This design was run with a modified .lib file in place of the original IHP SG13G2 PDK's. Gate delays, capacitances and power were changed (see the excerpt below), so these are not the results of the original IHP SG13G2. The PDK's .lef, .gds and wire RC files are unchanged.

$ cat config.mk
export PLATFORM = ihp-sg13g2
export DESIGN_NAME = mvu_apb_cfg_master
export DESIGN_NICKNAME = d
export VERILOG_FILES = /design/src/rtl/mvu_apb_cfg_master.sv
export SDC_FILE = /design/constraint.sdc
export NUM_CORES = 1
export LEC_CHECK = 0
export ABC_AREA = 0
export BUFFER_PORTS_ARGS = -buffer_cell sg13g2_buf_2
export CAP_MARGIN = 20
export CORE_AREA = 30 30 250 416
export DETAILED_ROUTE_END_ITERATION = 10
export DIE_AREA = 0 0 280 446
export LIB_FILES = /design/modified/sg13g2_stdcell_typ_1p20V_25C.lib
export SYNTH_ARGS = -nofsm -noshare
export SYNTH_HDL_FRONTEND = slang
export SYNTH_SLANG_ARGS = --single-unit
$ cat constraint.sdc
create_clock -name clk -period 1.6 [get_ports clk]
set_clock_uncertainty 0.1 [all_clocks]
set_input_delay 0 -clock clk [delete_from_list [all_inputs] [get_ports clk]]
set_output_delay 0 -clock clk [all_outputs]
set_load 0.05 [all_outputs]
$ cat src/rtl/mvu_apb_cfg_master.sv
// mvu_apb_cfg_master: queues MVU CSR requests and plays each one out as a
// single APB3 transfer (SETUP then ACCESS), returning one response per
// request in order. A stalled responder is cut off after TIMEOUT ACCESS
// cycles and answered with an error.
//
// Handshake: a request is taken on any rising clk edge where req_valid and
// req_ready are both high; req_ready depends only on queue fullness, never
// on req_valid. rsp_valid is a single-cycle pulse with no ready; the
// consumer must take it in that cycle.
module mvu_apb_cfg_master #(
  parameter int APB_ADDR_WIDTH = 15,
  parameter int APB_DATA_WIDTH = 32,
  parameter int FIFO_DEPTH     = 4,
  parameter int TIMEOUT        = 16
) (
  input  logic                      clk,
  input  logic                      rst_n,
  // sequencer request port
  input  logic                      req_valid,
  output logic                      req_ready,
  input  logic                      req_write,
  input  logic [APB_ADDR_WIDTH-1:0] req_addr,
  input  logic [APB_DATA_WIDTH-1:0] req_wdata,
  // response port
  output logic                      rsp_valid,
  output logic                      rsp_err,
  output logic [APB_DATA_WIDTH-1:0] rsp_rdata,
  output logic                      busy,
  // APB3 initiator
  output logic [APB_ADDR_WIDTH-1:0] paddr,
  output logic                      psel,
  output logic                      penable,
  output logic                      pwrite,
  output logic [APB_DATA_WIDTH-1:0] pwdata,
  input  logic [APB_DATA_WIDTH-1:0] prdata,
  input  logic                      pready,
  input  logic                      pslverr,
  // debug: current FSM state (0 = IDLE, 1 = SETUP, 2 = ACCESS)
  output logic [1:0]                dbg_state
);

  localparam int PTR_W = (FIFO_DEPTH > 1) ? $clog2(FIFO_DEPTH) : 1;
  localparam int CNT_W = PTR_W + 1;
  localparam int TO_W  = $clog2(TIMEOUT);

  localparam logic [CNT_W-1:0] DEPTH_C = CNT_W'(FIFO_DEPTH);
  localparam logic [TO_W-1:0]  TO_LAST = TO_W'(TIMEOUT - 1);

  typedef enum logic [1:0] {
    ST_IDLE   = 2'd0,
    ST_SETUP  = 2'd1,
    ST_ACCESS = 2'd2
  } state_e;

  // ---------------------------------------------------------------------
  // Request queue storage and pointers
  // ---------------------------------------------------------------------
  logic [FIFO_DEPTH-1:0][APB_ADDR_WIDTH-1:0] addr_mem_q, addr_mem_d;
  logic [FIFO_DEPTH-1:0][APB_DATA_WIDTH-1:0] wdata_mem_q, wdata_mem_d;
  logic [FIFO_DEPTH-1:0]                     write_mem_q, write_mem_d;
  logic [PTR_W-1:0]                          wr_ptr_q, wr_ptr_d;
  logic [PTR_W-1:0]                          rd_ptr_q, rd_ptr_d;
  logic [CNT_W-1:0]                          count_q, count_d;

  logic [PTR_W-1:0] rd_ptr_nxt;
  logic             fifo_full;
  logic             fifo_empty;
  logic             has_next;
  logic             push;
  logic             pop;

  // ---------------------------------------------------------------------
  // Transfer FSM and registered APB / response outputs
  // ---------------------------------------------------------------------
  state_e                    state_q, state_d;
  logic [TO_W-1:0]           to_cnt_q, to_cnt_d;
  logic [APB_ADDR_WIDTH-1:0] paddr_q, paddr_d;
  logic                      psel_q, psel_d;
  logic                      penable_q, penable_d;
  logic                      pwrite_q, pwrite_d;
  logic [APB_DATA_WIDTH-1:0] pwdata_q, pwdata_d;
  logic                      rsp_valid_q, rsp_valid_d;
  logic                      rsp_err_q, rsp_err_d;
  logic [APB_DATA_WIDTH-1:0] rsp_rdata_q, rsp_rdata_d;
  logic                      xfer_done;

  // Head entry (in flight while the FSM is busy) and the entry behind it,
  // which is what a back-to-back reload picks up at completion.
  logic [APB_ADDR_WIDTH-1:0] head_addr, next_addr;
  logic [APB_DATA_WIDTH-1:0] head_wdata, next_wdata;
  logic                      head_write, next_write;

  // Queue status and entry selection
  always_comb begin
    rd_ptr_nxt = rd_ptr_q + PTR_W'(1);
    fifo_full  = (count_q == DEPTH_C);
    fifo_empty = (count_q == '0);
    has_next   = (count_q > CNT_W'(1));
    push       = req_valid && !fifo_full;
    head_addr  = addr_mem_q[rd_ptr_q];
    head_wdata = wdata_mem_q[rd_ptr_q];
    head_write = write_mem_q[rd_ptr_q];
    next_addr  = addr_mem_q[rd_ptr_nxt];
    next_wdata = wdata_mem_q[rd_ptr_nxt];
    next_write = write_mem_q[rd_ptr_nxt];
  end

  // Queue update: write at wr_ptr on push, advance rd_ptr on pop; the head
  // stays in the queue until its transfer completes or is aborted.
  always_comb begin
    addr_mem_d  = addr_mem_q;
    wdata_mem_d = wdata_mem_q;
    write_mem_d = write_mem_q;
    wr_ptr_d    = wr_ptr_q;
    rd_ptr_d    = rd_ptr_q;
    count_d     = count_q;
    if (push) begin
      addr_mem_d[wr_ptr_q]  = req_addr;
      wdata_mem_d[wr_ptr_q] = req_wdata;
      write_mem_d[wr_ptr_q] = req_write;
      wr_ptr_d              = wr_ptr_q + PTR_W'(1);
    end
    if (pop) begin
      rd_ptr_d = rd_ptr_nxt;
    end
    case ({push, pop})
      2'b10:   count_d = count_q + CNT_W'(1);
      2'b01:   count_d = count_q - CNT_W'(1);
      default: count_d = count_q;
    endcase
  end

  // Queue registers
  always_ff @(posedge clk or negedge rst_n) begin
    if (!rst_n) begin
      addr_mem_q  <= '0;
      wdata_mem_q <= '0;
      write_mem_q <= '0;
      wr_ptr_q    <= '0;
      rd_ptr_q    <= '0;
      count_q     <= '0;
    end else begin
      addr_mem_q  <= addr_mem_d;
      wdata_mem_q <= wdata_mem_d;
      write_mem_q <= write_mem_d;
      wr_ptr_q    <= wr_ptr_d;
      rd_ptr_q    <= rd_ptr_d;
      count_q     <= count_d;
    end
  end

  // Next-state and output logic: APB outputs only move on IDLE->SETUP,
  // SETUP->ACCESS and at completion/abort; pready wins over the timeout in
  // the last allowed ACCESS cycle.
  always_comb begin
    state_d     = state_q;
    to_cnt_d    = to_cnt_q;
    paddr_d     = paddr_q;
    psel_d      = psel_q;
    penable_d   = penable_q;
    pwrite_d    = pwrite_q;
    pwdata_d    = pwdata_q;
    rsp_valid_d = 1'b0;
    rsp_err_d   = 1'b0;
    rsp_rdata_d = '0;
    xfer_done   = 1'b0;
    pop         = 1'b0;

    case (state_q)
      ST_IDLE: begin
        if (!fifo_empty) begin
          paddr_d   = head_addr;
          pwrite_d  = head_write;
          pwdata_d  = head_write ? head_wdata : '0;
          psel_d    = 1'b1;
          penable_d = 1'b0;
          state_d   = ST_SETUP;
        end
      end

      ST_SETUP: begin
        penable_d = 1'b1;
        to_cnt_d  = '0;
        state_d   = ST_ACCESS;
      end

      ST_ACCESS: begin
        if (pready) begin
          xfer_done   = 1'b1;
          rsp_err_d   = pslverr;
          rsp_rdata_d = pwrite_q ? '0 : prdata;
        end else if (to_cnt_q == TO_LAST) begin
          xfer_done   = 1'b1;
          rsp_err_d   = 1'b1;
          rsp_rdata_d = '0;
        end else begin
          to_cnt_d = to_cnt_q + TO_W'(1);
        end

        if (xfer_done) begin
          pop         = 1'b1;
          rsp_valid_d = 1'b1;
          to_cnt_d    = '0;
          if (has_next) begin
            paddr_d   = next_addr;
            pwrite_d  = next_write;
            pwdata_d  = next_write ? next_wdata : '0;
            psel_d    = 1'b1;
            penable_d = 1'b0;
            state_d   = ST_SETUP;
          end else begin
            psel_d    = 1'b0;
            penable_d = 1'b0;
            state_d   = ST_IDLE;
          end
        end
      end

      default: begin
        psel_d    = 1'b0;
        penable_d = 1'b0;
        to_cnt_d  = '0;
        state_d   = ST_IDLE;
      end
    endcase
  end

  // FSM, APB and response registers
  always_ff @(posedge clk or negedge rst_n) begin
    if (!rst_n) begin
      state_q     <= ST_IDLE;
      to_cnt_q    <= '0;
      paddr_q     <= '0;
      psel_q      <= 1'b0;
      penable_q   <= 1'b0;
      pwrite_q    <= 1'b0;
      pwdata_q    <= '0;
      rsp_valid_q <= 1'b0;
      rsp_err_q   <= 1'b0;
      rsp_rdata_q <= '0;
    end else begin
      state_q     <= state_d;
      to_cnt_q    <= to_cnt_d;
      paddr_q     <= paddr_d;
      psel_q      <= psel_d;
      penable_q   <= penable_d;
      pwrite_q    <= pwrite_d;
      pwdata_q    <= pwdata_d;
      rsp_valid_q <= rsp_valid_d;
      rsp_err_q   <= rsp_err_d;
      rsp_rdata_q <= rsp_rdata_d;
    end
  end

  // Output mapping
  always_comb begin
    req_ready = !fifo_full;
    busy      = !fifo_empty || (state_q != ST_IDLE);
    paddr     = paddr_q;
    psel      = psel_q;
    penable   = penable_q;
    pwrite    = pwrite_q;
    pwdata    = pwdata_q;
    rsp_valid = rsp_valid_q;
    rsp_err   = rsp_err_q;
    rsp_rdata = rsp_rdata_q;
    dbg_state = state_q;
  end

endmodule
$ cat ihp-sg13g2_excerpts/config.mk
# Excerpt of ihp-sg13g2/config.mk
# The design's config.mk overrides what is set with ?=.
export DONT_USE_CELLS += \
sg13g2_lgcp_1 \
sg13g2_sighold \
sg13g2_slgcp_1 \
sg13g2_dfrbp_2
export MIN_ROUTING_LAYER    ?= Metal2
export MAX_ROUTING_LAYER    ?= Metal5
$ cat ihp-sg13g2_excerpts/tech.lef
# Excerpt of ihp-sg13g2/lef/sg13g2_tech.lef
LAYER Metal1
  TYPE ROUTING ;
  DIRECTION HORIZONTAL ;
  PITCH 0.42 ;
  WIDTH 0.16 ;
END Metal1
LAYER Metal2
  TYPE ROUTING ;
  DIRECTION VERTICAL ;
  PITCH 0.48 ;
  WIDTH 0.20 ;
END Metal2
LAYER Metal3
  TYPE ROUTING ;
  DIRECTION HORIZONTAL ;
  PITCH 0.42 ;
  WIDTH 0.20 ;
END Metal3
LAYER Metal4
  TYPE ROUTING ;
  DIRECTION VERTICAL ;
  PITCH 0.48 ;
  WIDTH 0.20 ;
END Metal4
LAYER Metal5
  TYPE ROUTING ;
  DIRECTION HORIZONTAL ;
  PITCH 0.42 ;
  WIDTH 0.20 ;
END Metal5
# Excerpt of ihp-sg13g2/lef/sg13g2_stdcell.lef
SITE CoreSite
  CLASS CORE ;
  SIZE 0.48 BY 3.78 ;
END CoreSite
$ cat ihp-sg13g2_excerpts/setRC.tcl
# Excerpt of ihp-sg13g2/setRC.tcl
# kohm/um and pF/um, for estimates until the routed wires are extracted.
set_layer_rc -layer Metal2 -resistance 2.53519E-03 -capacitance 1.69121E-04
set_layer_rc -layer Metal3 -resistance 1.54329E-03 -capacitance 1.82832E-04
set_layer_rc -layer Metal4 -resistance 6.31424E-04 -capacitance 1.66454E-04
set_layer_rc -layer Metal5 -resistance 6.84051E-04 -capacitance 8.57431E-05
set_wire_rc -signal -resistance 2.07259E-03 -capacitance 1.73072E-04
set_wire_rc -clock -resistance 2.48603E-03 -capacitance 1.44812E-04
$ cat ihp-sg13g2_excerpts/modified/cells.lib
/* Modified .lib (not the original IHP SG13G2 values) */
/* An excerpt, not the whole library; the values are the modified ones that the flow read. It holds,
   for a selection of cell families, the type with the most instances after synthesis of the first
   run. It also covers part of the worst setup path after layout of the first run. Delay tables are
   given for some arcs of that path, cut to the rows and columns near its slews and loads. Of an
   arc's conditions, only those that set its delay on the path are kept. The other tables are
   samples, cut to their first index points. Other cells, attributes and tables are omitted. */
/* /design/modified/sg13g2_stdcell_typ_1p20V_25C.lib (modified) */
library (sg13g2_stdcell_typ_1p20V_25C) {
  delay_model : table_lookup;
  capacitive_load_unit (1,pf);
  leakage_power_unit : "1pW";
  time_unit : "1ns";
  voltage_unit : "1V";
  input_threshold_pct_fall : 50;
  input_threshold_pct_rise : 50;
  nom_voltage : 1.2;
  output_threshold_pct_fall : 50;
  output_threshold_pct_rise : 50;
  slew_lower_threshold_pct_fall : 20;
  slew_lower_threshold_pct_rise : 20;
  slew_upper_threshold_pct_fall : 80;
  slew_upper_threshold_pct_rise : 80;
  power_lut_template (POWER_7x7ds1) {
    variable_1 : input_transition_time;
    variable_2 : total_output_net_capacitance;
  }
  lu_table_template (TIMING_DELAY_7x7ds1) {
    variable_1 : input_net_transition;
    variable_2 : total_output_net_capacitance;
  }
  power_lut_template (passive_POWER_7x1ds1) {
    variable_1 : input_transition_time;
  }
  cell (sg13g2_a21o_1) {
    area : 12.7008;
    pin (X) {
      direction : "output";
      function : "((A1*A2)+B1)";
      timing () {
        related_pin : "A1";
        timing_sense : positive_unate;
        timing_type : combinational;
        when : "!B1";
        cell_fall (TIMING_DELAY_7x7ds1) {
          index_1 ("0.0186, 0.0966, 0.174");
          index_2 ("0.001, 0.0234");
          values ( \
            "0.073625, 0.124536", \
            "0.0975312, 0.148984", \
            "0.113602, 0.166465" \
          );
        }
      }
    }
    pin (A1) {
      direction : "input";
      capacitance : 0.00320674;
    }
    pin (A2) {
      direction : "input";
      capacitance : 0.00331266;
    }
    pin (B1) {
      direction : "input";
      capacitance : 0.00310532;
    }
  }
  cell (sg13g2_a22oi_1) {
    area : 10.8486;
    cell_leakage_power : 137.476;
    pin (Y) {
      direction : "output";
      function : "!((A1*A2)+(B1*B2))";
    }
    pin (A1) {
      direction : "input";
      capacitance : 0.00366226;
    }
    pin (A2) {
      direction : "input";
      capacitance : 0.00365291;
    }
    pin (B1) {
      direction : "input";
      capacitance : 0.00358469;
    }
    pin (B2) {
      direction : "input";
      capacitance : 0.00355816;
    }
  }
  cell (sg13g2_and2_1) {
    area : 9.072;
    cell_leakage_power : 141.738;
    pin (X) {
      direction : "output";
      function : "(A*B)";
      timing () {
        related_pin : "A";
        timing_sense : positive_unate;
        timing_type : combinational;
        cell_rise (TIMING_DELAY_7x7ds1) {
          index_1 ("0.0186, 0.0966, 0.174");
          index_2 ("0.001, 0.0234, 0.039");
          values ( \
            "0.0417674, 0.0851017, 0.112635", \
            "0.0620469, 0.105994, 0.133479", \
            "0.0753549, 0.119823, 0.14745" \
          );
        }
      }
    }
    pin (A) {
      direction : "input";
      capacitance : 0.00221203;
    }
    pin (B) {
      direction : "input";
      capacitance : 0.00220642;
    }
  }
  cell (sg13g2_buf_1) {
    area : 7.2576;
    pin (X) {
      direction : "output";
      function : "A";
      timing () {
        related_pin : "A";
        timing_sense : positive_unate;
        timing_type : combinational;
        cell_rise (TIMING_DELAY_7x7ds1) {
          index_1 ("0.0186, 0.0966");
          index_2 ("0.0234, 0.039, 0.0648, 0.108");
          values ( \
            "0.0726485, 0.100101, 0.145416, 0.22111", \
            "0.0940136, 0.121511, 0.166755, 0.242565" \
          );
        }
      }
    }
    pin (A) {
      direction : "input";
      capacitance : 0.00244446;
    }
  }
  cell (sg13g2_buf_2) {
    area : 9.072;
    cell_leakage_power : 114.373;
    pin (X) {
      direction : "output";
      function : "A";
    }
    pin (A) {
      direction : "input";
      capacitance : 0.0028288;
    }
  }
  cell (sg13g2_dfrbpq_1) {
    area : 48.9888;
    cell_leakage_power : 306.31;
    pin (Q) {
      direction : "output";
      function : "IQ";
      timing () {
        related_pin : "CLK";
        timing_sense : non_unate;
        timing_type : rising_edge;
        cell_rise (TIMING_DELAY_7x7ds1) {
          index_1 ("0.0186, 0.0966");
          index_2 ("0.001, 0.0234, 0.039");
          values ( \
            "0.123486, 0.175029, 0.209249", \
            "0.153168, 0.205165, 0.239476" \
          );
        }
      }
    }
    pin (CLK) {
      direction : "input";
      capacitance : 0.00299125;
      internal_power () {
        rise_power (passive_POWER_7x1ds1) {
          index_1 ("0.0186, 0.0966, 0.174");
          values ( \
            "0.00927931, 0.00895482, 0.008977" \
          );
        }
      }
    }
    pin (D) {
      direction : "input";
      capacitance : 0.00153319;
    }
    pin (RESET_B) {
      direction : "input";
      capacitance : 0.00549359;
    }
    ff (IQ,IQN) {
      clear : "RESET_B'";
      clocked_on : "CLK";
      next_state : "D";
    }
  }
  cell (sg13g2_inv_1) {
    area : 5.4432;
    cell_leakage_power : 71.8236;
    pin (Y) {
      direction : "output";
      function : "!(A)";
    }
    pin (A) {
      direction : "input";
      capacitance : 0.00252336;
    }
  }
  cell (sg13g2_inv_2) {
    area : 7.2576;
    pin (Y) {
      direction : "output";
      function : "!(A)";
      timing () {
        related_pin : "A";
        timing_sense : negative_unate;
        timing_type : combinational;
        cell_fall (TIMING_DELAY_7x7ds1) {
          index_1 ("0.0966, 0.174");
          index_2 ("0.001, 0.0468");
          values ( \
            "0.0338759, 0.116077", \
            "0.0425326, 0.149678" \
          );
        }
      }
    }
    pin (A) {
      direction : "input";
      capacitance : 0.00499389;
    }
  }
  cell (sg13g2_mux2_1) {
    area : 18.144;
    cell_leakage_power : 192.144;
    pin (X) {
      direction : "output";
      function : "(!S*A0)+(S*A1)";
      timing () {
        related_pin : "S";
        timing_sense : negative_unate;
        timing_type : combinational;
        when : "(A0 * !A1)";
        cell_fall (TIMING_DELAY_7x7ds1) {
          index_1 ("0.0966, 0.174, 0.3294");
          index_2 ("0.001, 0.0234");
          values ( \
            "0.113515, 0.157078", \
            "0.127556, 0.171041", \
            "0.147696, 0.191244" \
          );
        }
      }
      internal_power () {
        related_pin : "S";
        rise_power (POWER_7x7ds1) {
          index_1 ("0.0186, 0.0966");
          index_2 ("0.001, 0.0234");
          values ( \
            "0.0105291, 0.0109705", \
            "0.0104231, 0.0108422" \
          );
        }
      }
    }
    pin (A0) {
      direction : "input";
      capacitance : 0.00230786;
    }
    pin (A1) {
      direction : "input";
      capacitance : 0.00239423;
    }
    pin (S) {
      direction : "input";
      capacitance : 0.00419176;
    }
  }
  cell (sg13g2_nand2_1) {
    area : 7.2576;
    cell_leakage_power : 62.5591;
    pin (Y) {
      direction : "output";
      function : "!(A*B)";
      timing () {
        related_pin : "A";
        timing_sense : negative_unate;
        timing_type : combinational;
        cell_rise (TIMING_DELAY_7x7ds1) {
          index_1 ("0.0186, 0.0966, 0.174");
          index_2 ("0.001, 0.0234");
          values ( \
            "0.0170385, 0.0651452", \
            "0.0327792, 0.0971347", \
            "0.0406345, 0.122481" \
          );
        }
      }
    }
    pin (A) {
      direction : "input";
      capacitance : 0.00314566;
    }
    pin (B) {
      direction : "input";
      capacitance : 0.00324615;
    }
  }
  cell (sg13g2_nor3_1) {
    area : 9.072;
    cell_leakage_power : 108.396;
    pin (Y) {
      direction : "output";
      function : "!(A+B+C)";
      internal_power () {
        related_pin : "C";
        rise_power (POWER_7x7ds1) {
          index_1 ("0.0186, 0.0966");
          index_2 ("0.001, 0.0234, 0.039");
          values ( \
            "0.00247039, 0.00274214, 0.00273679", \
            "0.00235813, 0.00256372, 0.00257627" \
          );
        }
      }
    }
    pin (A) {
      direction : "input";
      capacitance : 0.0030712;
    }
    pin (B) {
      direction : "input";
      capacitance : 0.00308271;
    }
    pin (C) {
      direction : "input";
      capacitance : 0.00295674;
    }
  }
  cell (sg13g2_nor3_2) {
    area : 16.3296;
    pin (Y) {
      direction : "output";
      function : "!(A+B+C)";
      timing () {
        related_pin : "C";
        timing_sense : negative_unate;
        timing_type : combinational;
        cell_rise (TIMING_DELAY_7x7ds1) {
          index_1 ("0.0186, 0.0966, 0.174");
          index_2 ("0.001, 0.0468, 0.078");
          values ( \
            "0.0342604, 0.187609, 0.289162", \
            "0.0514503, 0.209301, 0.311384", \
            "0.0620054, 0.231952, 0.333992" \
          );
        }
      }
    }
    pin (A) {
      direction : "input";
      capacitance : 0.00587488;
    }
    pin (B) {
      direction : "input";
      capacitance : 0.00586684;
    }
    pin (C) {
      direction : "input";
      capacitance : 0.00568329;
    }
  }
  cell (sg13g2_o21ai_1) {
    area : 9.072;
    cell_leakage_power : 96.2464;
    pin (Y) {
      direction : "output";
      function : "!((A1+A2)*B1)";
      timing () {
        related_pin : "A1";
        timing_sense : negative_unate;
        timing_type : combinational;
        cell_rise (TIMING_DELAY_7x7ds1) {
          index_1 ("0.0186, 0.0966, 0.174");
          index_2 ("0.001, 0.0234, 0.039");
          values ( \
            "0.0447838, 0.14983, 0.221759", \
            "0.0638834, 0.171541, 0.24366", \
            "0.0763023, 0.190123, 0.262505" \
          );
        }
      }
    }
    pin (A1) {
      direction : "input";
      capacitance : 0.00411329;
    }
    pin (A2) {
      direction : "input";
      capacitance : 0.00407553;
    }
    pin (B1) {
      direction : "input";
      capacitance : 0.00391575;
    }
  }
  cell (sg13g2_xnor2_1) {
    area : 14.5152;
    cell_leakage_power : 157.761;
    pin (Y) {
      direction : "output";
      function : "!(A^B)";
      timing () {
        related_pin : "A";
        timing_sense : non_unate;
        timing_type : combinational;
        cell_rise (TIMING_DELAY_7x7ds1) {
          index_1 ("0.0186, 0.0966, 0.174");
          index_2 ("0.001, 0.0234");
          values ( \
            "0.0484125, 0.165909", \
            "0.0729246, 0.194539", \
            "0.088152, 0.219267" \
          );
        }
      }
    }
    pin (A) {
      direction : "input";
      capacitance : 0.00584666;
    }
    pin (B) {
      direction : "input";
      capacitance : 0.00529184;
    }
  }
}
(results with the modified .lib)
## The excerpt's cells in the synthesized netlist of the first run

Cells by type:

| cell | number | total area (um2) |
|---|---|---|
| dfrbpq_1 | 288 | 14108.8 |
| mux2_1 | 208 | 3774.0 |
| nor3_1 | 90 | 816.5 |
| o21ai_1 | 85 | 771.1 |
| nand2_1 | 54 | 391.9 |
| a22oi_1 | 35 | 379.7 |
| and2_1 | 35 | 317.5 |
| buf_2 | 32 | 290.3 |
| buf_1 | 23 | 166.9 |
| inv_1 | 9 | 49.0 |
| xnor2_1 | 6 | 87.1 |
| nor3_2 | 3 | 49.0 |
| inv_2 | 3 | 21.8 |
| a21o_1 | 2 | 25.4 |
| types not in the excerpt (19) | 164 | 3732.2 |
| all cells | 1037 | 24981.2 |

## Worst setup path after layout of the first run, arc by arc

Loads are pin plus wire capacitance. Wire resistance can move a delay away from a plain table lookup.

| start of the path | value |
|---|---|
| kind | reg2reg |
| clock arrival at the launching flip-flop | 0.1658 ns |

Arcs:

| cell | arc | transitions | input wire delay (ns) | slew at the input (ns) | output load (pF) | arc delay (ns) |
|---|---|---|---|---|---|---|
| dfrbpq_1 | CLK->Q | rise->rise | 0.0000 | 0.0157 | 0.0358 | 0.2008 |
| inv_2 | A->Y | rise->fall | 0.0005 | 0.1188 | 0.0191 | 0.0716 |
| a21o_1 | A1->X | fall->fall | 0.0001 | 0.0518 | 0.0100 | 0.1044 |
| nor3_2 | C->Y | fall->rise | 0.0001 | 0.0375 | 0.0685 | 0.2624 |
| buf_2 | A->X | rise->rise | 0.0009 | 0.3317 | 0.0486 | 0.1458 |
| buf_1 | A->X | rise->rise | 0.0017 | 0.0682 | 0.0471 | 0.1274 |
| mux2_1 | S->X | rise->fall | 0.0011 | 0.1240 | 0.0038 | 0.1239 |

| at the end point | value |
|---|---|
| arrival | 1.2064 ns |
| required time | 1.5732 ns |
| slack | 0.3667 ns |

(results with the modified .lib)
==> impl_metrics.py, run 1 <==
metrics = {
    "drt": {
        "wl_um": 54500,
        "via_per_inst": 6.66,
        "drc_errors": 0,
        "firstDrtPassIters": 5,
        "wire_per_inst_um": 37.9,
        "antenna_left": 0,
        "first_iter_violations": 511,
        "dr_total_vias": 9584,
    },
    "clock_network": {
        "clkLatencyLatePin_ns": 0.17,
        "cts_max_level": 3,
        "cts_setup_buffers": 0,
        "cts-root-buf": "buf_16",
        "clk_pin_slew_ns": 0.02,
        "clock_path_buffers": 3,
        "cts.sink_count": 288,
        "cts_tree": "built",
        "cts_buffers": 45,
    },
    "sta": {
        "finalSetupTns_ns": 0,
        "relSlewSlack_pct": 86.8,
        "finalHoldViolations": 0,
        "maxSlewViolCount": 0,
        "drv_fanout": 0,
        "min_period_ns": 1.23,
        "setup_viol": 0,
        "worst_slack_ns": 0.367,
        "rsz0062_at_grt": "false",
        "finalCritPeriodShare_pct": 77.1,
        "tightestPinTransition_ns": 0.332,
        "fmax_mhz": 811,
    },
    "synth": {
        "syn_area_per_cell_um2": 24.1,
        "synth_top_area_share_pct": 56.5,
        "ys_ff_latch": 288,
        "synth_ff_type": "dfrbpq_1",
        "synth_cell_types": 33,
        "syn_area_um2": 25000,
        "syn_inst": 1037,
        "yosysSeqAreaShare_pct": 56.5,
        "ys_warn_count": 1,
        "syn_nets": 1122,
        "synth_top_cell_by_area": "dfrbpq_1",
        "ys_top_cells_by_area": "dfrbpq_1 (56%), mux2_1 (15%), mux4_1 (10%)",
    },
    "die": {
        "die_area_um2": 125000,
        "design.core.area_um2": 84600,
        "die_w_um": 280,
        "num_rows": 102,
        "io_pins": 173,
        "tap_cells": 0,
        "dieHeight_um": 446,
        "initial_core_util_pct": 29.5,
    },
    "setup_path": {
        "worst_path_largest_cell_delay_ns": 0.26,
        "cp-end-kind": "flip-flop",
        "worstPathCellList": "inv_2, a21o_1, nor3_2, buf_2, buf_1, mux2_1",
        "crit_slowest_cell": "nor3_2",
        "cp.arrival_ns": 1.21,
        "crit_type": "reg -> reg",
        "required_ns": 1.57,
        "crit_cells": 6,
        "regToRegStartpoint": "count_q[0]",
        "critPathLaunchType": "flip-flop",
        "reg2regPathDepth": 6,
        "cp_num_buf_inv": 3,
        "crit_family": "buffers and inverters",
        "rrSetupSlack_ns": 0.37,
        "reg2reg_to": "wdata_mem_q[2]",
        "crit_fanout": 7,
    },
    "grt": {
        "top_usage_layer": "Metal2",
        "grt_overflow": 0,
        "track_usage_pct": 5.70,
        "grt_use_metal2_pct": 14.6,
        "antenna_found_initial": 0,
        "grt_max_degree": 9,
        "grt_use_metal4_pct": 0.151,
        "grt_pass1_wl_um": 80700,
        "grt_pass1_vias": 10200,
        "use_metal3_pct": 8.65,
    },
    "finish": {
        "drive_above_1_share_pct": 17.5,
        "final_nets": 1521,
        "area_growth_syn_to_layout_pct": 22.0,
        "n_antenna_cell": 0,
        "fin_cells": 1438,
        "nFillCells": 5110,
        "final_core_util_pct": 36.0,
    },
    "run_status": {
        "status": "complete, no violations",
    },
    "pwr": {
        "p_leak_nw": 2280,
        "powerDensity_nw_per_um2": 995,
        "ir_worst_vdd_mv": 23.1,
    },
    "place": {
        "dp_slack_ns": 0.344,
        "dp_hpwl_um": 40700,
        "dpl.cell_count": 1300,
        "port_buffers": 172,
        "gp_congestion": 0.550,
    },
    "worst_hold_path": {
        "holdPathEnd": "rsp_rdata[21]",
        "hold_path_class": "in -> reg",
        "hp-start": "prdata[21]",
        "hold_depth": 3,
    },
    "run": {
        "maxCapViolCount": 0,
    },
}
-- placed cells by master (no fill, tap or decap) --
cell | netlist | routed
nand2_1 | 54 | 54
buf_4 | 19 | 4
inv_2 | 3 | 3
buf_8 | 15 | 2
xnor2_1 | 6 | 6
a22oi_1 | 35 | 35
and2_1 | 35 | 35
nor4_1 | 3 | 3
mux2_1 | 208 | 208
and3_1 | 1 | 1
dlygate4sd3_1 | 0 | 89
buf_16 | 1 | 49
nor2_1 | 36 | 36
nor2b_2 | 1 | 1
inv_1 | 9 | 9
nand4_1 | 2 | 2
inv_4 | 1 | 1
nand3b_1 | 1 | 1
mux4_1 | 66 | 66
nor3_2 | 3 | 3
a21o_1 | 2 | 2
nor3_1 | 90 | 90
a21oi_2 | 1 | 1
dfrbpq_1 | 288 | 288
o21ai_1 | 85 | 85
nand3_1 | 5 | 5
nor2_2 | 1 | 1
buf_1 | 23 | 161
nor2b_1 | 1 | 1
a21oi_1 | 6 | 6
nand2b_1 | 2 | 2
buf_2 | 32 | 186
nand2_2 | 1 | 1
xor2_1 | 1 | 1
-- report_power, final --
part | internal (mW) | switching, mW
registers | 11.9 | 1.41
clock network | 3.53 | 2.35
logic | 5.87 | 5.29
total | 21.3 | 9.04
-- cell usage after synthesis, types with 3 or more instances --
| cell type | number |
|---|---|
| o21ai_1 | 85 |
| nand3_1 | 5 |
| nor3_2 | 3 |
| a22oi_1 | 35 |
| inv_2 | 3 |
| buf_4 | 19 |
| mux4_1 | 66 |
| buf_1 | 23 |
| buf_8 | 15 |
| nor2_1 | 36 |
| nor4_1 | 3 |
| dfrbpq_1 | 288 |
| nor3_1 | 90 |
| inv_1 | 9 |
| a21oi_1 | 6 |
| mux2_1 | 208 |
| and2_1 | 35 |
| buf_2 | 32 |
| xnor2_1 | 6 |
| nand2_1 | 54 |
-- cell type report --
| type | count | area, um2 | share of cell area, % |
|---|---|---|---|
| repair buffers | 442 | 4410 | 14.5 |
| multi-input cells | 646 | 9660 | 31.7 |
| flip-flops and latches | 288 | 14100 | 46.3 |
| inverters | 13 | 81.6 | 0.268 |
| clock buffers | 49 | 2220 | 7.29 |
-- worst register-to-register path: stages, from the launching register on --
cell      delay, ns
dfrbpq_1       0.20
inv_2          0.07
a21o_1         0.10
nor3_2         0.26
buf_2          0.15
buf_1          0.13
mux2_1         0.13
-- timing repair --
action,in CTS,in global routing
hold buffers,88,1
gates resized for setup,0,0
hold endpoints to repair,237,1
-- how the worst max path moves through the flow --
stage / start / endpoint
2_1_floorplan: dbg_state[1] / pwdata[21]
3_3_place_gp: count_q[0] / wdata_mem_q[123]
3_5_place_dp: count_q[0] / wdata_mem_q[7]
4_1_cts: count_q[0] / wdata_mem_q[119]
5_1_grt: count_q[0] / wdata_mem_q[119]
6_report: count_q[0] / wdata_mem_q[2]
-- cell families (layout without fill, tap and decap cells) --
logic type      after synthesis  after routing  share of synthesized area (%)
flops                       288            288                           56.5
simple gates                236            236                           8.10
compound gates              129            129                           4.98
xor+xnor                      7              7                          0.407
buf+inv                     103            504                           4.86
mux                         274            274                           25.2
-- metal layers --
layer   wire length, um  share of wire (%)
Metal2            29700                 55
Metal4             1060                2.0
Metal3            23700                 44
Metal5                0                  0
-- state kept, by name, indices dropped and copies added, names as in the netlist --
signal,cells
wdata_mem_q,128
addr_mem_q,60
pwdata,32
rsp_rdata,32
paddr,15
to_cnt_q,4
write_mem_q,4
count_q,3
dbg_state,2
rd_ptr_q,2
wr_ptr_q,2
psel,1
pwrite,1
rsp_err,1
rsp_valid,1
-- metrics by stage --
stage	power, mW	hold slack (ns)	cell area, um2
after global placement	24.2	-0.00135	26800
final	30.3	0.0664	30500
after floorplan	21.9	-0.0437	25000
after CTS	30.6	0.00848	30500
after detailed placement	24.5	-0.000903	26800
after global routing	31.9	0.00530	30500
No activity file was read; power rests on OpenSTA's default activity.
==> run 2: changes to the inputs <==
==> constraint.sdc (replaced) <==
create_clock -name clk -period 1.2 [get_ports clk]
set_clock_uncertainty 0.1 [all_clocks]
set_input_delay 0 -clock clk [delete_from_list [all_inputs] [get_ports clk]]
set_output_delay 0 -clock clk [all_outputs]
set_load 0.05 [all_outputs]
(results with the modified .lib)
==> impl_metrics.py, run 2 (same netlist as run 1, synthesis figures left out) <==
metrics = {
    "drt": {
        "drc_errors": 0,
        "first_iter_violations": 520,
        "dr_total_vias": 9790,
        "firstDrtPassIters": 4,
        "antenna_left": 0,
        "wl_um": 55300,
        "via_per_inst": 6.74,
        "wire_per_inst_um": 38.1,
    },
    "run_status": {
        "status": "complete, no violations",
    },
    "clock_network": {
        "clk_pin_slew_ns": 0.02,
        "cts_max_level": 3,
        "cts_buffers": 45,
        "cts_tree": "built",
        "cts-root-buf": "buf_16",
        "clock_path_buffers": 3,
        "cts.sink_count": 288,
        "cts_resized": 0,
        "cts_setup_buffers": 0,
        "cts_hold_buf": 90,
        "clkLatencyLatePin_ns": 0.17,
    },
    "grt": {
        "track_usage_pct": 5.74,
        "grt_pass1_wl_um": 81100,
        "grt_overflow": 0,
        "antenna_found_initial": 0,
        "grt_pass1_vias": 10300,
        "grt_max_degree": 9,
    },
    "sta": {
        "finalHoldViolations": 0,
        "drv_fanout": 0,
        "relSlewSlack_pct": 91.3,
        "finalCritPeriodShare_pct": 89.6,
        "finalSetupTns_ns": 0,
        "maxSlewViolCount": 0,
        "fmax_mhz": 930,
        "setup_viol": 0,
        "rsz0062_at_grt": "false",
        "tightestPinTransition_ns": 0.218,
        "min_period_ns": 1.08,
    },
    "finish": {
        "largest_register": "wdata_mem_q",
        "final_nets": 1536,
        "nFillCells": 5084,
        "final_area_um2": 30800,
        "fin_cells": 1453,
        "drive_above_1_share_pct": 20.1,
        "final_common_cell": "dfrbpq_1",
        "reg_top3": "wdata_mem_q (128), addr_mem_q (60)",
        "largest_reg_flops": 128,
        "mostFrequentLayoutCells": "dfrbpq_1 (288), buf_2 (213), mux2_1 (208)",
        "area_growth_syn_to_layout_pct": 23.3,
        "n_antenna_cell": 0,
    },
    "setup_path": {
        "worstPathCellList": "buf_4, buf_1, buf_1, mux2_1, nor2_1, nor3_1, o21ai_1, o21ai_1",
        "crit_fanout": 8,
        "crit_path_start": "rd_ptr_q[1]",
        "regToRegStartpoint": "rd_ptr_q[1]",
        "cp.arrival_ns": 1.04,
        "crit_slowest_cell": "dfrbpq_1",
        "worst_path_largest_cell_delay_ns": 0.19,
        "required_ns": 1.17,
        "cp-end-kind": "flip-flop",
        "crit_type": "reg -> reg",
        "critPathLaunchType": "flip-flop",
    },
    "place": {
        "gp_congestion": 0.542,
        "place_area_um2": 27100,
        "dpl.cell_count": 1313,
        "dp_hpwl_um": 40800,
        "port_buffers": 172,
    },
    "die": {
        "dieHeight_um": 446,
        "tap_cells": 0,
        "initial_core_util_pct": 29.5,
        "die_w_um": 280,
        "io_pins": 173,
        "num_rows": 102,
        "design.core.area_um2": 84600,
        "die_area_um2": 125000,
    },
    "pwr": {
        "powerDensity_nw_per_um2": 1320,
        "p_leak_nw": 2270,
        "ir_worst_vdd_mv": 10.3,
    },
    "worst_hold_path": {
        "hp-start": "prdata[21]",
        "hold_path_class": "in -> reg",
    },
    "run": {
        "maxCapViolCount": 0,
    },
}
==> run 2: power breakdown <==
group          internal [mW]  switching, mW
Combinational           8.06           7.20
Clock                   4.71           3.17
Sequential              15.9           1.82
Total                   28.6           12.2
==> run 2: critical path: cells and delay by family, from the launching register on <==
family                 cells  cell delay, ns
buffers and inverters      3            0.35
flip-flops                 1            0.19
AO/OA/AOI/OAI              2            0.13
AND/OR/NAND/NOR            2            0.07
multiplexers               1            0.13
==> run 2: stage by stage <==
step	setup slack (ns)	power [mW]	hold WS, ns	util, %
CTS	0.107	41.0	0.00217	36.4
global route	0.0380	42.8	0.00188	36.4
global placement	0.141	32.4	-0.00119	32.0
finish	0.125	40.8	0.0638	36.4
floorplan	0.259	29.2	-0.0437	-
detailed placement	0.119	32.9	-0.00189	32.0
==> run 2: per-layer routing <==
metal   global-route usage (%)  wire (um)  vias to the layer above
Metal1                       -          -                     4937
Metal5                       0          0                        -
Metal3                    8.62      24000                      141
Metal2                    14.9      30400                     4712
Metal4                  0.0755        912                        0
==> run 2: path summary, 6_finish.rpt <==
kind | end | slack [ns] | cells after the start
min in group asynchronous | wdata_mem_q[10] | 0.11 | 2
setup / recovery | paddr[13] | 0.12 | 8
max in group asynchronous | addr_mem_q[45] | 0.42 | 6
hold / removal | rsp_rdata[21] | 0.06 | 3
setup reg to reg | paddr[13] | 0.12 | 8
hold reg to reg | pwdata[3] | 0.11 | 2
==> run 2: layout make-up <==
class	count	area, um2	share of cell area [%]
clock buffer	49	2220	7.21
inverter	13	81.6	0.265
multi-input combinational	646	9660	31.4
sequential	288	14100	45.8
timing repair buffer	457	4740	15.4
==> run 3: changes to the inputs <==
--- a/config.mk
+++ b/config.mk
@@ -9,6 +9,7 @@
 export BUFFER_PORTS_ARGS = -buffer_cell sg13g2_buf_2
 export CAP_MARGIN = 20
 export CORE_AREA = 30 30 250 416
+export CTS_CLUSTER_SIZE = 6
 export DETAILED_ROUTE_END_ITERATION = 10
 export DIE_AREA = 0 0 280 446
 export LIB_FILES = /design/modified/sg13g2_stdcell_typ_1p20V_25C.lib
==> constraint.sdc (replaced) <==
create_clock -name clk -period 1.2 [get_ports clk]
set_clock_uncertainty 0.1 [all_clocks]
set_input_delay 0 -clock clk [delete_from_list [all_inputs] [get_ports clk]]
set_output_delay 0 -clock clk [all_outputs]
set_load 0.005 [all_outputs]
(results with the modified .lib)
==> impl_metrics.py, run 3 (same netlist as run 1, synthesis figures left out) <==
metrics = {
    "setup_path": {
        "crit_path_start": "rd_ptr_q[1]",
        "crit_fanout": 8,
        "regToRegStartpoint": "rd_ptr_q[1]",
        "crit_type": "reg -> reg",
        "crit_family": "buffers and inverters",
        "cp_num_buf_inv": 3,
        "worst_path_largest_cell_delay_ns": 0.19,
        "crit_slowest_cell": "dfrbpq_1",
        "cp.arrival_ns": 1.05,
        "critPathLaunchType": "flip-flop",
        "cp-end-kind": "flip-flop",
        "required_ns": 1.17,
        "worstPathCellList": "buf_4, buf_1, buf_1, mux2_1, nor2_1, nor3_1, o21ai_1, o21ai_1",
    },
    "clock_network": {
        "clk_pin_slew_ns": 0.01,
        "cts_buffers": 57,
        "clkLatencyLatePin_ns": 0.17,
        "clock_path_buffers": 3,
        "cts_tree": "built",
        "cts-root-buf": "buf_16",
        "cts_resized": 0,
        "cts_max_level": 3,
        "cts.sink_count": 288,
    },
    "drt": {
        "via_per_inst": 6.70,
        "dr_total_vias": 9868,
        "antenna_left": 0,
        "wl_um": 55600,
        "drc_errors": 0,
        "firstDrtPassIters": 6,
        "wire_per_inst_um": 37.8,
        "first_iter_violations": 445,
    },
    "sta": {
        "finalSetupTns_ns": 0,
        "maxSlewViolCount": 0,
        "finalHoldViolations": 0,
        "drv_fanout": 0,
        "relSlewSlack_pct": 91.2,
        "finalCritPeriodShare_pct": 89.8,
        "min_period_ns": 1.08,
        "rsz0062_at_grt": "false",
        "fmax_mhz": 928,
        "tightestPinTransition_ns": 0.221,
        "setup_viol": 0,
    },
    "place": {
        "port_buffers": 172,
        "dp_hpwl_um": 40800,
        "gp_congestion": 0.542,
    },
    "grt": {
        "antenna_found_initial": 0,
        "track_usage_pct": 5.81,
        "grt_pass1_vias": 10500,
        "grt_overflow": 0,
        "grt_pass1_wl_um": 82300,
        "grt_max_degree": 9,
    },
    "finish": {
        "n_antenna_cell": 0,
        "drive_above_1_share_pct": 20.4,
        "reg_top3": "wdata_mem_q (128), addr_mem_q (60)",
        "final_common_cell": "dfrbpq_1",
        "largest_register": "wdata_mem_q",
        "final_core_util_pct": 37.1,
        "mostFrequentLayoutCells": "dfrbpq_1 (288), buf_2 (213), mux2_1 (208)",
        "final_nets": 1560,
        "largest_reg_flops": 128,
        "area_growth_syn_to_layout_pct": 25.6,
    },
    "die": {
        "dieHeight_um": 446,
        "io_pins": 173,
        "die_w_um": 280,
        "die_area_um2": 125000,
        "tap_cells": 0,
        "initial_core_util_pct": 29.5,
        "num_rows": 102,
        "design.core.area_um2": 84600,
    },
    "worst_hold_path": {
        "hold_path_class": "in -> reg",
        "hp-start": "prdata[16]",
    },
    "run": {
        "maxCapViolCount": 0,
    },
    "pwr": {
        "ir_worst_vdd_mv": 14.2,
        "powerDensity_nw_per_um2": 1290,
        "p_leak_nw": 2250,
    },
    "run_status": {
        "status": "complete, no violations",
    },
}
-- run 3: final timing paths --
path | endpoint | slack [ns] | cells after the start
min in group asynchronous | wdata_mem_q[10] | 0.11 | 2
max in group asynchronous | paddr[11] | 0.42 | 6
max reg2reg | paddr[13] | 0.12 | 8
min | rsp_rdata[16] | 0.06 | 3
max | paddr[13] | 0.12 | 8
min reg2reg | pwdata[3] | 0.11 | 2
-- run 3: stage by stage --
stage / cells / total power [mW] / cell area [um2] / hold WS (ns) / worst slack (ns)
finish: 1473 / 40.6 / 31400 / 0.0646 / 0.123
floorplan: 1037 / 28.0 / 25000 / -0.0437 / 0.345
CTS: 1473 / 40.8 / 31400 / 0.00104 / 0.110
global route: 1473 / 42.6 / 31400 / 0.00696 / 0.0430
detailed placement: 1313 / 31.7 / 27100 / -0.00189 / 0.119
global placement: 1313 / 31.2 / 27100 / -0.00119 / 0.141
-- run 3: what timing repair did --
item	in CTS	in global routing
hold buffers	103	0
hold endpoints to repair	246	0
setup buffers	0	0
-- run 3: cell type report --
| class | count | area (um2) |
|---|---|---|
| Fill cell | 5051 | 53200 |
| Sequential cell | 288 | 14100 |
| Multi-Input combinational cell | 646 | 9660 |
| Timing Repair Buffer | 469 | 4940 |
| Clock buffer | 57 | 2590 |
| Inverter | 13 | 81.6 |
-- run 3: metal layers --
layer	global-route usage (%)	up-vias	routed length [um]
Metal1	-	4985	-
Metal2	15.1	4729	30700
Metal3	8.68	154	23900
Metal4	0.0721	0	1050
Metal5	0	-	0
-- run 3: worst min-delay path, stage by stage --
cell and delay, ns:
dlygate4sd3_1 0.23, buf_2 0.04, and2_1 0.04
-- run 3: power by group --
group | switching (mW) | total (mW) | internal, mW
sequential | 1.82 | 17.7 | 15.9
clock | 3.38 | 8.85 | 5.47
combinational | 6.01 | 14.1 | 8.06
